## src/rtl/multicycle_control.sv

```systemverilog
// Multi-cycle control FSM for the RV64 datapath: sequences fetch, decode, execute,
// memory and write-back phases, and tracks retired instructions and fault flags.
module multicycle_control #(
    parameter int unsigned MEM_WAIT_MAX = 16,
    parameter int unsigned CNT_W        = 32
) (
    input  logic             clk,
    input  logic             reset,
    input  logic [6:0]       opcode,
    input  logic [2:0]       funct3,
    input  logic             funct7_b5,
    input  logic             zero,
    input  logic             mem_ready,
    output logic             mem_req,
    output logic             mem_we,
    output logic             iord,
    output logic             ir_write,
    output logic             pc_write,
    output logic             pc_src,
    output logic             reg_write,
    output logic             mem_to_reg,
    output logic             alu_src_b,
    output logic [1:0]       alu_op,
    output logic [1:0]       imm_sel,
    output logic             busy,
    output logic             illegal_op,
    output logic             mem_timeout,
    output logic [CNT_W-1:0] retired
);

    localparam int unsigned WAIT_W = $clog2(MEM_WAIT_MAX + 1);
    localparam logic [WAIT_W-1:0] WaitMax = WAIT_W'(MEM_WAIT_MAX);

    localparam logic [6:0] OpR   = 7'b0110011;
    localparam logic [6:0] OpI   = 7'b0010011;
    localparam logic [6:0] OpLd  = 7'b0000011;
    localparam logic [6:0] OpSd  = 7'b0100011;
    localparam logic [6:0] OpBeq = 7'b1100011;

    typedef enum logic [3:0] {
        StFetch, StDecode, StExecR, StExecI, StAluWb, StMemAddr,
        StMemAcc, StLdWb, StPcInc, StBranch, StTrap
    } state_e;

    state_e             state_q, state_d;
    logic               armed_q;
    logic               fetch_first_q, fetch_first_d;
    logic [WAIT_W-1:0]  wait_cnt_q, wait_cnt_d;
    logic               illegal_q, illegal_d;
    logic               timeout_q, timeout_d;
    logic [CNT_W-1:0]   retired_q, retired_d;
    logic               retire;

    // funct3/funct7_b5 are decoded by the ALU control when alu_op=10.
    logic unused_fields;
    assign unused_fields = ^{funct3, funct7_b5};

    always_comb begin
        state_d    = state_q;
        illegal_d  = illegal_q;
        retire     = 1'b0;
        mem_req    = 1'b0;
        mem_we     = 1'b0;
        iord       = 1'b0;
        ir_write   = 1'b0;
        pc_write   = 1'b0;
        pc_src     = 1'b0;
        reg_write  = 1'b0;
        mem_to_reg = 1'b0;
        alu_src_b  = 1'b0;
        alu_op     = 2'b00;
        imm_sel    = 2'b00;
        // The cycle right after reset is quiet: every control stays low.
        if (armed_q) begin
            unique case (state_q)
                StFetch: begin
                    mem_req  = 1'b1;
                    ir_write = mem_ready;
                    if (mem_ready) state_d = StDecode;
                end
                StDecode: begin
                    unique case (opcode)
                        OpR:         state_d = StExecR;
                        OpI:         state_d = StExecI;
                        OpLd, OpSd:  state_d = StMemAddr;
                        OpBeq:       state_d = StBranch;
                        default: begin
                            state_d   = StTrap;
                            illegal_d = 1'b1;
                        end
                    endcase
                end
                StExecR: begin
                    alu_op  = 2'b10;
                    state_d = StAluWb;
                end
                StExecI: begin
                    alu_src_b = 1'b1;
                    alu_op    = 2'b10;
                    state_d   = StAluWb;
                end
                StAluWb: begin
                    reg_write = 1'b1;
                    pc_write  = 1'b1;
                    retire    = 1'b1;
                    state_d   = StFetch;
                end
                StMemAddr: begin
                    alu_src_b = 1'b1;
                    imm_sel   = (opcode == OpSd) ? 2'b01 : 2'b00;
                    state_d   = StMemAcc;
                end
                StMemAcc: begin
                    mem_req = 1'b1;
                    iord    = 1'b1;
                    mem_we  = (opcode == OpSd);
                    if (mem_ready) state_d = (opcode == OpSd) ? StPcInc : StLdWb;
                end
                StLdWb: begin
                    reg_write  = 1'b1;
                    mem_to_reg = 1'b1;
                    pc_write   = 1'b1;
                    retire     = 1'b1;
                    state_d    = StFetch;
                end
                StPcInc: begin
                    pc_write = 1'b1;
                    retire   = 1'b1;
                    state_d  = StFetch;
                end
                StBranch: begin
                    alu_op   = 2'b01;
                    imm_sel  = 2'b10;
                    pc_write = 1'b1;
                    pc_src   = zero;
                    retire   = 1'b1;
                    state_d  = StFetch;
                end
                StTrap: state_d = StTrap;
                default: state_d = StFetch;
            endcase
        end
    end

    always_comb begin
        fetch_first_d = (state_d == StFetch) && ((state_q != StFetch) || !armed_q);
        retired_d     = retire ? retired_q + CNT_W'(1) : retired_q;
        wait_cnt_d    = wait_cnt_q;
        timeout_d     = timeout_q;
        if ((state_d == StFetch || state_d == StMemAcc) && state_d != state_q) begin
            wait_cnt_d = '0;
        end else if (mem_req && !mem_ready) begin
            if (wait_cnt_q != WaitMax) wait_cnt_d = wait_cnt_q + WAIT_W'(1);
            if (wait_cnt_q >= WaitMax - WAIT_W'(1)) timeout_d = 1'b1;
        end
    end

    always_ff @(posedge clk) begin
        if (reset) begin
            state_q       <= StFetch;
            armed_q       <= 1'b0;
            fetch_first_q <= 1'b1;
            wait_cnt_q    <= '0;
            illegal_q     <= 1'b0;
            timeout_q     <= 1'b0;
            retired_q     <= '0;
        end else begin
            state_q       <= state_d;
            armed_q       <= 1'b1;
            fetch_first_q <= fetch_first_d;
            wait_cnt_q    <= wait_cnt_d;
            illegal_q     <= illegal_d;
            timeout_q     <= timeout_d;
            retired_q     <= retired_d;
        end
    end

    assign busy        = !(state_q == StFetch && fetch_first_q) && (state_q != StTrap);
    assign illegal_op  = illegal_q;
    assign mem_timeout = timeout_q;
    assign retired     = retired_q;

endmodule

```

## config.mk

```make
export PLATFORM = ihp-sg13g2
export DESIGN_NAME = multicycle_control
export DESIGN_NICKNAME = d
export VERILOG_FILES = /design/src/rtl/multicycle_control.sv
export SDC_FILE = /design/constraint.sdc
export NUM_CORES = 1
export LEC_CHECK = 0
export ABC_CLOCK_PERIOD_IN_PS = 2000
export BUFFER_PORTS_ARGS = -buffer_cell sg13g2_buf_2
export CAP_MARGIN = 20
export CORE_MARGIN = 20
export CORE_UTILIZATION = 50
export CTS_CLUSTER_DIAMETER = 40
export DETAILED_ROUTE_END_ITERATION = 10
export PLACE_DENSITY = 0.76
export SLEW_MARGIN = 10
export SYNTH_ARGS = -nofsm -noshare
export SYNTH_HDL_FRONTEND = slang
export SYNTH_SLANG_ARGS = --single-unit
```

## constraint.sdc

```tcl
create_clock -name clk -period 2 [get_ports clk]
set_input_delay 0.4 -clock clk [delete_from_list [all_inputs] [get_ports clk]]
set_output_delay 0.4 -clock clk [all_outputs]
set_load 0.01 [all_outputs]
```

* After elaboration in Yosys (flattened, before gate mapping)
Index checks and enable logic that the tools add are counted.
Operators by class: equality and inequality tests 19, bitwise logic cells 2, reduce and logical (&&, ||, !) cells 24, $add $sub $neg 2, multiplexer cells 30, magnitude comparators 1
Operators by type and width (number):
- adder 32 x 1 -> 32 bit (second input constant) | 1
- case mux 4 bit (6 select lines) | 1
- equality test 4 x 3 -> 1 bit (second input constant) | 5
- 2-to-1 mux 1 bit | 20
- 2-to-1 mux 4 bit | 4
- case mux 4 bit (4 select lines) | 1
- equality test 7 x 6 -> 1 bit (second input constant) | 2
- equality test 4 bit (second input constant) | 3
- OR reduction 2 bit | 6
- equality test 4 x 2 -> 1 bit (second input constant) | 2
- logical NOT 4 bit | 2
- case mux 2 bit (2 select lines) | 2
- equality test 7 x 2 -> 1 bit (second input constant) | 1
- equality test 7 x 5 -> 1 bit (second input constant) | 1
- equality test 7 bit (second input constant) | 1
- AND reduction 3 bit | 2
- adder 5 x 1 -> 5 bit (second input constant) | 1
- greater-or-equal comparator 5 x 4 -> 1 bit (second input constant) | 1
- logical AND 1 bit | 5
- inequality test 5 bit (second input constant) | 1
- OR reduction 5 bit | 1
- equality test 4 x 1 -> 1 bit (second input constant) | 1
- 2-to-1 mux 2 bit | 2
- inequality test 4 bit | 1
- other kinds (7) | 11
Storage, ports and cells: output and inout bits 48, input port bits 15, bits in registers 45, word-level logic and storage cells 85

* Logic depth before layout (Yosys ltp)
Gate-level depths: netlist of the first run.
depth in word-level cells 10, gate-level depth with buffers 9, mapped depth without buffers 7

* Worst setup path after synthesis of the first run
Ideal clock, no wire load.
kind in2reg, start in opcode[2], end reg wait_cnt_q[0], slack 0.456 ns, library setup time 0.128 ns, stages 8, required time 1.872 ns, path buffers 1, arrival time 1.416 ns, path through or2_1 -> buf_1 -> nor4_1 -> nor2_1 -> a221oi_1 -> a22oi_1 -> a22oi_1 -> a21oi_1
On the way: cells in the longest elaborated chain, start to end 9, elaborated cells between the ends (all ways) 17, those cells by class 7 x eq/ne; 5 x mux; 5 x reduce/logical
RTL lines:
- start, declared | line 9 | input logic [6:0] opcode,
- equality test 7 x 6 -> 1 bit / equality test 7 x 2 -> 1 bit (equally long branches) | line 82, 117
- OR reduction 2 bit / 2-to-1 mux 4 bit (equally long branches)
- case mux 4 bit (4 select lines) / 2-to-1 mux 4 bit (equally long branches) | line 82, 117
- case mux 4 bit (6 select lines) (*) | line 75 | unique case (state_q)
- 2-to-1 mux 4 bit (*) | line 74 | if (armed_q) begin
- equality test 4 x 3 -> 1 bit / logical NOT 4 bit (equally long branches) | line 150 | if ((state_d == StFetch || state_d == StMemAcc) && state_d != state_q) begin
- logical OR 1 bit | line 150
- logical AND 1 bit (*) | line 150
- OR reduction 2 bit (no line) (*)
- end signal, assigned | line 171 | wait_cnt_q <= wait_cnt_d;
- end, declared | line 48 | logic [WAIT_W-1:0] wait_cnt_q, wait_cnt_d;
Mark *: on every way between the ends. The rest lies on a longest branch, timed or not. A chain may end at the register's enable or synchronous reset.

* Final worst setup path of the first run
start reg state_q[0], end out pc_write
On the way: cells in the longest elaborated chain, start to end 4, elaborated cells between the ends (all ways) 7, those cells by class 4 x eq/ne; 2 x mux; 1 x reduce/logical
RTL lines:
- start, declared | line 45 | state_e state_q, state_d;
- start signal, assigned | line 160 | state_q <= StFetch;
- start signal, assigned | line 168 | state_q <= state_d;
- equality test 4 bit / equality test 4 x 3 -> 1 bit (equally long branches) | line 75
- OR reduction 4 bit (no line) (*)
- 2-to-1 mux 1 bit (*) | line 75
- 2-to-1 mux 1 bit (*) | line 74
- end, declared | line 18 | output logic pc_write,
Marked as above.

==> results of run 1 <==
## cell usage in the layout, fill, tap and decap left out, types with 6 or more instances in the layout
master,instances
buf_1,18
xor2_1,21
or3_1,8
nand2_1,22
and2_1,11
nor2_1,42
tiehi,45
nand4_1,10
o21ai_1,13
nor3_1,12
a21oi_1,24
dfrbpq_1,45
and3_1,6
nand3_1,22
buf_4,9
buf_2,59
xnor2_1,8
inv_1,16
## through the flow
stage | cells | hold slack (ns) | utilization | setup slack [ns] | area, sq um
2_1_floorplan | 356 | 0.287 | - | 0.456 | 5120
4_1_cts | 431 | 0.292 | 0.632 | 0.231 | 5820
6_report | 431 | 0.283 | 0.632 | 0.238 | 5820
5_1_grt | 431 | 0.304 | 0.632 | 0.104 | 5820
3_3_place_gp | 419 | 0.272 | 0.616 | 0.242 | 5670
3_5_place_dp | 419 | 0.279 | 0.616 | 0.248 | 5670
## per-layer routing
layer,wire length (um),vias to the layer above,part of all wire
Metal1,-,1297,-
Metal2,5430,1016,0.60
Metal3,3480,26,0.39
Metal4,112,0,0.012
Metal5,0,-,0
## path summary, 6_finish.rpt
check | endpoint | startpoint | slack, ns
worst max-delay path | pc_write | state_q[0] | 0.24
worst min-delay path | mem_timeout | mem_timeout | 0.28
worst max register to register | retired[10] | state_q[0] | 0.26
worst min register to register | mem_timeout | mem_timeout | 0.28
## power by group
group	switching (uW)	total, uW	internal [uW]
Sequential	10.5	1240	1230
Clock	190	360	170
Combinational	79.7	126	46.1
## flip-flops by register name, indices dropped and copies added, names as in the netlist
| signal | count |
|---|---|
| armed_q | 1 |
| fetch_first_q | 1 |
| illegal_op | 1 |
| mem_timeout | 1 |
| retired | 32 |
| state_q | 4 |
| wait_cnt_q | 5 |
## worst register-to-register path, stage by stage (launching register included)
cell,delay (ns)
dfrbpq_1,0.28
buf_2,0.14
nor2b_2,0.16
a22oi_1,0.21
nor4_2,0.18
nand4_1,0.20
buf_1,0.18
buf_1,0.11
o21ai_1,0.09
a21oi_1,0.07
## area by class of cell
| cell class | instances | area share |
|---|---|---|
| sequential | 45 | 0.379 |
| inverter | 13 | 0.0122 |
| clock buffer | 9 | 0.0225 |
| timing repair buffer | 77 | 0.114 |
| multi-input combinational | 239 | 0.413 |
| clock inverter | 3 | 0.00281 |
| tie | 45 | 0.0561 |
## logic make-up after synthesis
family | count (synthesis) | synth area share
other cells | 1 | 0.00151
simple gates | 160 | 0.305
mux | 3 | 0.0113
buf+inv | 27 | 0.0382
compound gates | 47 | 0.0964
flops | 45 | 0.460
xor+xnor | 29 | 0.0877
==> qor_table.md, run 1 <==
| Result | Reported | Unit |
|:---|:---|:---|
| Global-route wire length before repair | 14700 | um |
| Cell variety after synth | 33 | - |
| Number of H-tree levels | 3 | - |
| Final setup viols | 0 | - |
| Prevailing post-synth register cell | dfrbpq_1 | - |
| DIE AREA | 19000 | sq um |
| Bufs and invs on worst path | 2 | - |
| Syn Inst Count | 312 | - |
| Starting utilization of the core area | 0.521 | - |
| Layout overhead on the synthesized area | 21.3 | % |
| Count of final max-slew check failures | 0 | - |
| Pin count of the biggest net entering global routing | 9 | - |
| Total power | 1730 | uW |
| Vias per cell | 5.43 | - |
| Total area of sequential cells | 2200 | sq um |
| Crit Path Max Fanout | 8 | - |
| Insertion delay to the later sink of the worst-skew pair | 0.23 | ns |
| Clk Tree Root Cell | buf_4 | - |
| Via count of the first global-routing pass | 2404 | - |
| Count of hold-fix buffers inserted at cts | 0 | - |
| CTS max path bufs | 2 | - |
| Crit Path Class | flip-flop to output pin | - |
| VDD IR-drop max | 3.29 | mV |
| Largest stage delay on the critical path | 0.28 | ns |
| Most frequent cells after synthesis | dfrbpq_1 (45), nor2_1 (42), a21oi_1 (24) | - |
| Type of element launching the critical path | flip-flop | - |
| Layout cell share with drive strength beyond 1 | 0.167 | - |
| Fraction of the yosys area taken by sequential cells | 0.460 | - |
| Slowest library cell on the worst path | dfrbpq_1 | - |
| Diode insertion count for antenna repair | 0 | - |
| Die Span Y | 138 | um |
| Core outline area | 9210 | sq um |
| DRT iter0 DRCs | 166 | - |
| Number of max-fanout violations in the final report | 0 | - |
| Post-CTS setup-driven buffer insertion count | 0 | - |
| Min-Delay Path Class | flip-flop to flip-flop | - |
| Largest area contributor in the synthesized netlist | dfrbpq_1 | - |
| Most common cell in the netlist | dfrbpq_1 | - |
| Cell Rows | 25 | - |
| Fin nets | 445 | - |
| Number of well taps | 0 | - |
| Total via count in the routed design | 2339 | - |
| Endpoint type of the worst setup path | output pin | - |
| Global routing usage on Metal2 | 0.190 | - |
| Worst Max-Slew Pin Slew | 0.314 | ns |
| Count of buffers inserted at the top-level ports | 58 | - |
| CP arrival | 1.36 | ns |
| Number of register bits inferred by synthesis | 45 | - |
| Number of max-cap violations | 0 | - |
| DR pass1 iterations | 4 | - |
| Yosys warning count | 1 | - |
| Result of the run | complete, no violations | - |
| Total negative slack | 0 | ns |
| Fill cell count | 511 | - |
| GPL Wtd Cong | 0.530 | - |
| Most prevalent standard cell on the critical path | buf_2 | - |
| Multi-input combinational cell area | 2400 | sq um |
| Clock-pin slew of the registers on the worst-case setup and hold paths | 0.04 | ns |
| Post-detailed-route wirelength per cell | 20.9 | um |
| Final min period | 1.76 | ns |
| Ranking of synthesized cells by area | dfrbpq_1 (46%), nor2_1 (6.4%), xor2_1 (6.4%) | - |
| Global route hottest layer | Metal2 | - |
| Die Span X | 138 | um |
| Count of endpoints failing hold in the final timing report | 0 | - |
| Required time of the critical path | 1.60 | ns |
| RSZ-0062 raised after global routing | no | - |
| Number of cells on the critical path | 5 | - |
| Global routing usage on Metal4 | 0 | - |
| Initial antenna violation count | 0 | - |
| Detailed-placement wirelength estimate | 7260 | um |
| Final worst clock skew | 0.00313 | ns |
| Io pins | 63 | - |
| Area share of the largest cell type after synthesis | 0.460 | - |
| Netlist Area Pre-Place | 4800 | sq um |
| Crit-path cells | buf_2, nor2b_2, a22oi_1, nor2_1, buf_2 | - |
| Clock tree from TritonCTS | done | - |
| TritonCTS sink count | 45 | - |
| Final critical-path share of the clock period | 0.881 | - |
| Post-Syn Area per Cell | 15.4 | sq um |
| Resized cells post-CTS | 0 | - |
| Number of stages on the worst hold path | 2 | - |
| Remaining antenna violation count after routing | 0 | - |
| Max transition margin | 0.875 | - |
| Post-route DRC violation count | 0 | - |
| Number of cells on the worst reg-to-reg path | 9 | - |
| Power Density | 297 | nW/um^2 |
| All-Layer GR Usage | 0.0671 | - |
| Metal3 Track Usage GR | 0.0907 | - |
| Leakage power figure | 0.233 | uW |
| Total CTS buffers | 9 | - |
| Detailed Route WL | 9020 | um |
| Max frequency | 567 | MHz |
| Kind of cell adding the most delay to the critical path | simple AND/OR/NAND/NOR gates | - |
| Remaining global-route overflow | 0 | - |
No activity file was read; power rests on OpenSTA's default activity.
==> inputs of run 2 (changes only) <==
- PLACE_DENSITY: 0.76 -> 0.79
==> qor_table.md, run 2 (synthesis results as in run 1) <==
| Result | Reported | Unit |
|:---|:---|:---|
| Max transition margin | 0.877 | - |
| Post-detailed-route wirelength per cell | 20.8 | um |
| DIE AREA | 19000 | sq um |
| RSZ-0062 raised after global routing | no | - |
| Count of endpoints failing hold in the final timing report | 0 | - |
| CTS max path bufs | 2 | - |
| Post-CTS setup-driven buffer insertion count | 0 | - |
| Result of the run | complete, no violations | - |
| Kind of cell adding the most delay to the critical path | simple AND/OR/NAND/NOR gates | - |
| Slowest library cell on the worst path | nand4_1 | - |
| Total CTS buffers | 9 | - |
| Layout overhead on the synthesized area | 20.8 | % |
| Initial antenna violation count | 0 | - |
| VDD IR-drop max | 2.04 | mV |
| DR pass1 iterations | 4 | - |
| Number of max-cap violations | 0 | - |
| Insertion delay to the later sink of the worst-skew pair | 0.23 | ns |
| Worst setup path startpoint | state_q[0] | - |
| Reg2Reg Setup Slack | 0.28 | ns |
| Type of element launching the critical path | flip-flop | - |
| Crit-path cells | nor2_2, mux2_1, a22oi_1, nor4_2, nand4_1, buf_1, or3_1, a21oi_1 | - |
| Post-route DRC violation count | 0 | - |
| Pint | 1440 | uW |
| Share of total power in the clock network | 0.212 | - |
| Register share of total power | 0.715 | - |
| Layout cell share with drive strength beyond 1 | 0.171 | - |
| Resized cells post-CTS | 0 | - |
| Crit Path Class | flip-flop to flip-flop | - |
| Commonest cells after routing, fill and taps aside | buf_2 (60), dfrbpq_1 (45), tiehi (45) | - |
| Count of hold-fix buffers inserted at cts | 0 | - |
| Endpoint type of the worst setup path | flip-flop | - |
| Global-route wire length before repair | 14300 | um |
| Relative contribution of combinational cells to total power | 0.073 | - |
| Startpoint of the most critical register-to-register path | state_q[0] | - |
| Most common cell after layout, fill and taps aside | buf_2 | - |
| Number of stages on the worst hold path | 2 | - |
| Final worst clock skew | 0.00613 | ns |
| Fin nets | 442 | - |
| Die Span Y | 138 | um |
| Vias per cell | 5.50 | - |
| Via count of the first global-routing pass | 2396 | - |
| Final critical-path share of the clock period | 0.861 | - |
| Hold Crit Endpoint | mem_timeout | - |
| Fin util | 0.630 | - |
| Final setup viols | 0 | - |
| CP arrival | 1.81 | ns |
| DRT iter0 DRCs | 146 | - |
| Die Span X | 138 | um |
| Required time of the critical path | 2.09 | ns |
| Number of max-fanout violations in the final report | 0 | - |
| Bufs and invs on worst path | 1 | - |
| Min-Delay Path Class | flip-flop to flip-flop | - |
| Cell Rows | 25 | - |
| All-Layer GR Usage | 0.0645 | - |
| Max frequency | 581 | MHz |
| Number of H-tree levels | 3 | - |
| Clk Tree Root Cell | buf_4 | - |
| Core outline area | 9210 | sq um |
| Remaining global-route overflow | 0 | - |
| Clock-pin slew of the registers on the worst-case setup and hold paths | 0.04 | ns |
| Number of well taps | 0 | - |
| Final min period | 1.72 | ns |
| Worst Max-Slew Pin Slew | 0.309 | ns |
| Fill cell count | 524 | - |
| Post-layout instance area | 5800 | sq um |
| Switch share | 0.165 | - |
| Total via count in the routed design | 2353 | - |
| Remaining antenna violation count after routing | 0 | - |
| Total negative slack | 0 | ns |
| Pin count of the biggest net entering global routing | 9 | - |
| Diode insertion count for antenna repair | 0 | - |
| Detailed Route WL | 8910 | um |
| Clock tree from TritonCTS | done | - |
| Hold Crit Start | mem_timeout | - |
| Number of cells on the worst reg-to-reg path | 8 | - |
| Power Density | 298 | nW/um^2 |
| Leakage power figure | 0.230 | uW |
| GPL Wtd Cong | 0.529 | - |
| Instance area after placement | 5650 | sq um |
| Crit Path Max Fanout | 8 | - |
| Count of final max-slew check failures | 0 | - |
| Terminus of the critical flop-to-flop path | retired[9] | - |
| Net switching power | 286 | uW |
| Largest stage delay on the critical path | 0.25 | ns |
| Starting utilization of the core area | 0.521 | - |
| TritonCTS sink count | 45 | - |
| Count of buffers inserted at the top-level ports | 58 | - |
| Io pins | 63 | - |
| Flip-flop count of the largest register after layout | 32 | - |
| Detailed-placement wirelength estimate | 7110 | um |
| Total area of sequential cells | 2200 | sq um |
| Multi-input combinational cell area | 2400 | sq um |
run 2: how the worst max path moves through the flow:
stage / end / depth (start not counted)
final: retired[9] / 8
after global routing: retired[9] / 8
after CTS: retired[9] / 8
after detailed placement: wait_cnt_q[1] / 8
after global placement: wait_cnt_q[1] / 8
after floorplan: wait_cnt_q[0] / 8
run 2: layout make-up:
type / count / area share
inverter: 13 / 0.0122
clock buffer: 9 / 0.0225
multi-input combinational: 239 / 0.414
clock inverter: 3 / 0.00282
sequential: 45 / 0.380
tie: 45 / 0.0563
timing repair buffer: 74 / 0.111
run 2: per-stage QoR:
stage	hold slack, ns	power (uW)	worst slack, ns	std cells
5_1_grt	0.296	1780	0.160	428
6_report	0.282	1730	0.279	428
3_5_place_dp	0.274	1380	0.214	416
3_3_place_gp	0.269	1370	0.268	416
2_1_floorplan	0.287	1340	0.456	356
4_1_cts	0.286	1740	0.262	428
run 2: worst reg2reg max path, stage delays in order, from the launching register on:
cell and delay (ns):
dfrbpq_1 0.22, nor2_2 0.18, mux2_1 0.15, a22oi_1 0.16, nor4_2 0.17, nand4_1 0.25, buf_1 0.20, or3_1 0.16
a21oi_1 0.09
run 2: power groups by stage:
| stage | combinational [uW] | sequential, uW | clock [uW] |
|---|---|---|---|
| floorplan | 86.5 | 1250 | 0 |
| global placement | 122 | 1250 | 0 |
| detailed placement | 125 | 1250 | 0 |
| CTS | 125 | 1240 | 377 |
| global route | 142 | 1240 | 404 |
| finish | 127 | 1240 | 366 |
run 2: metal layers:
| metal | up-vias | track usage | routed length, um |
|---|---|---|---|
| Metal1 | 1294 | - | - |
| Metal5 | - | 0 | 0 |
| Metal3 | 34 | 0.0956 | 3630 |
| Metal4 | 0 | 0 | 110 |
| Metal2 | 1025 | 0.172 | 5180 |
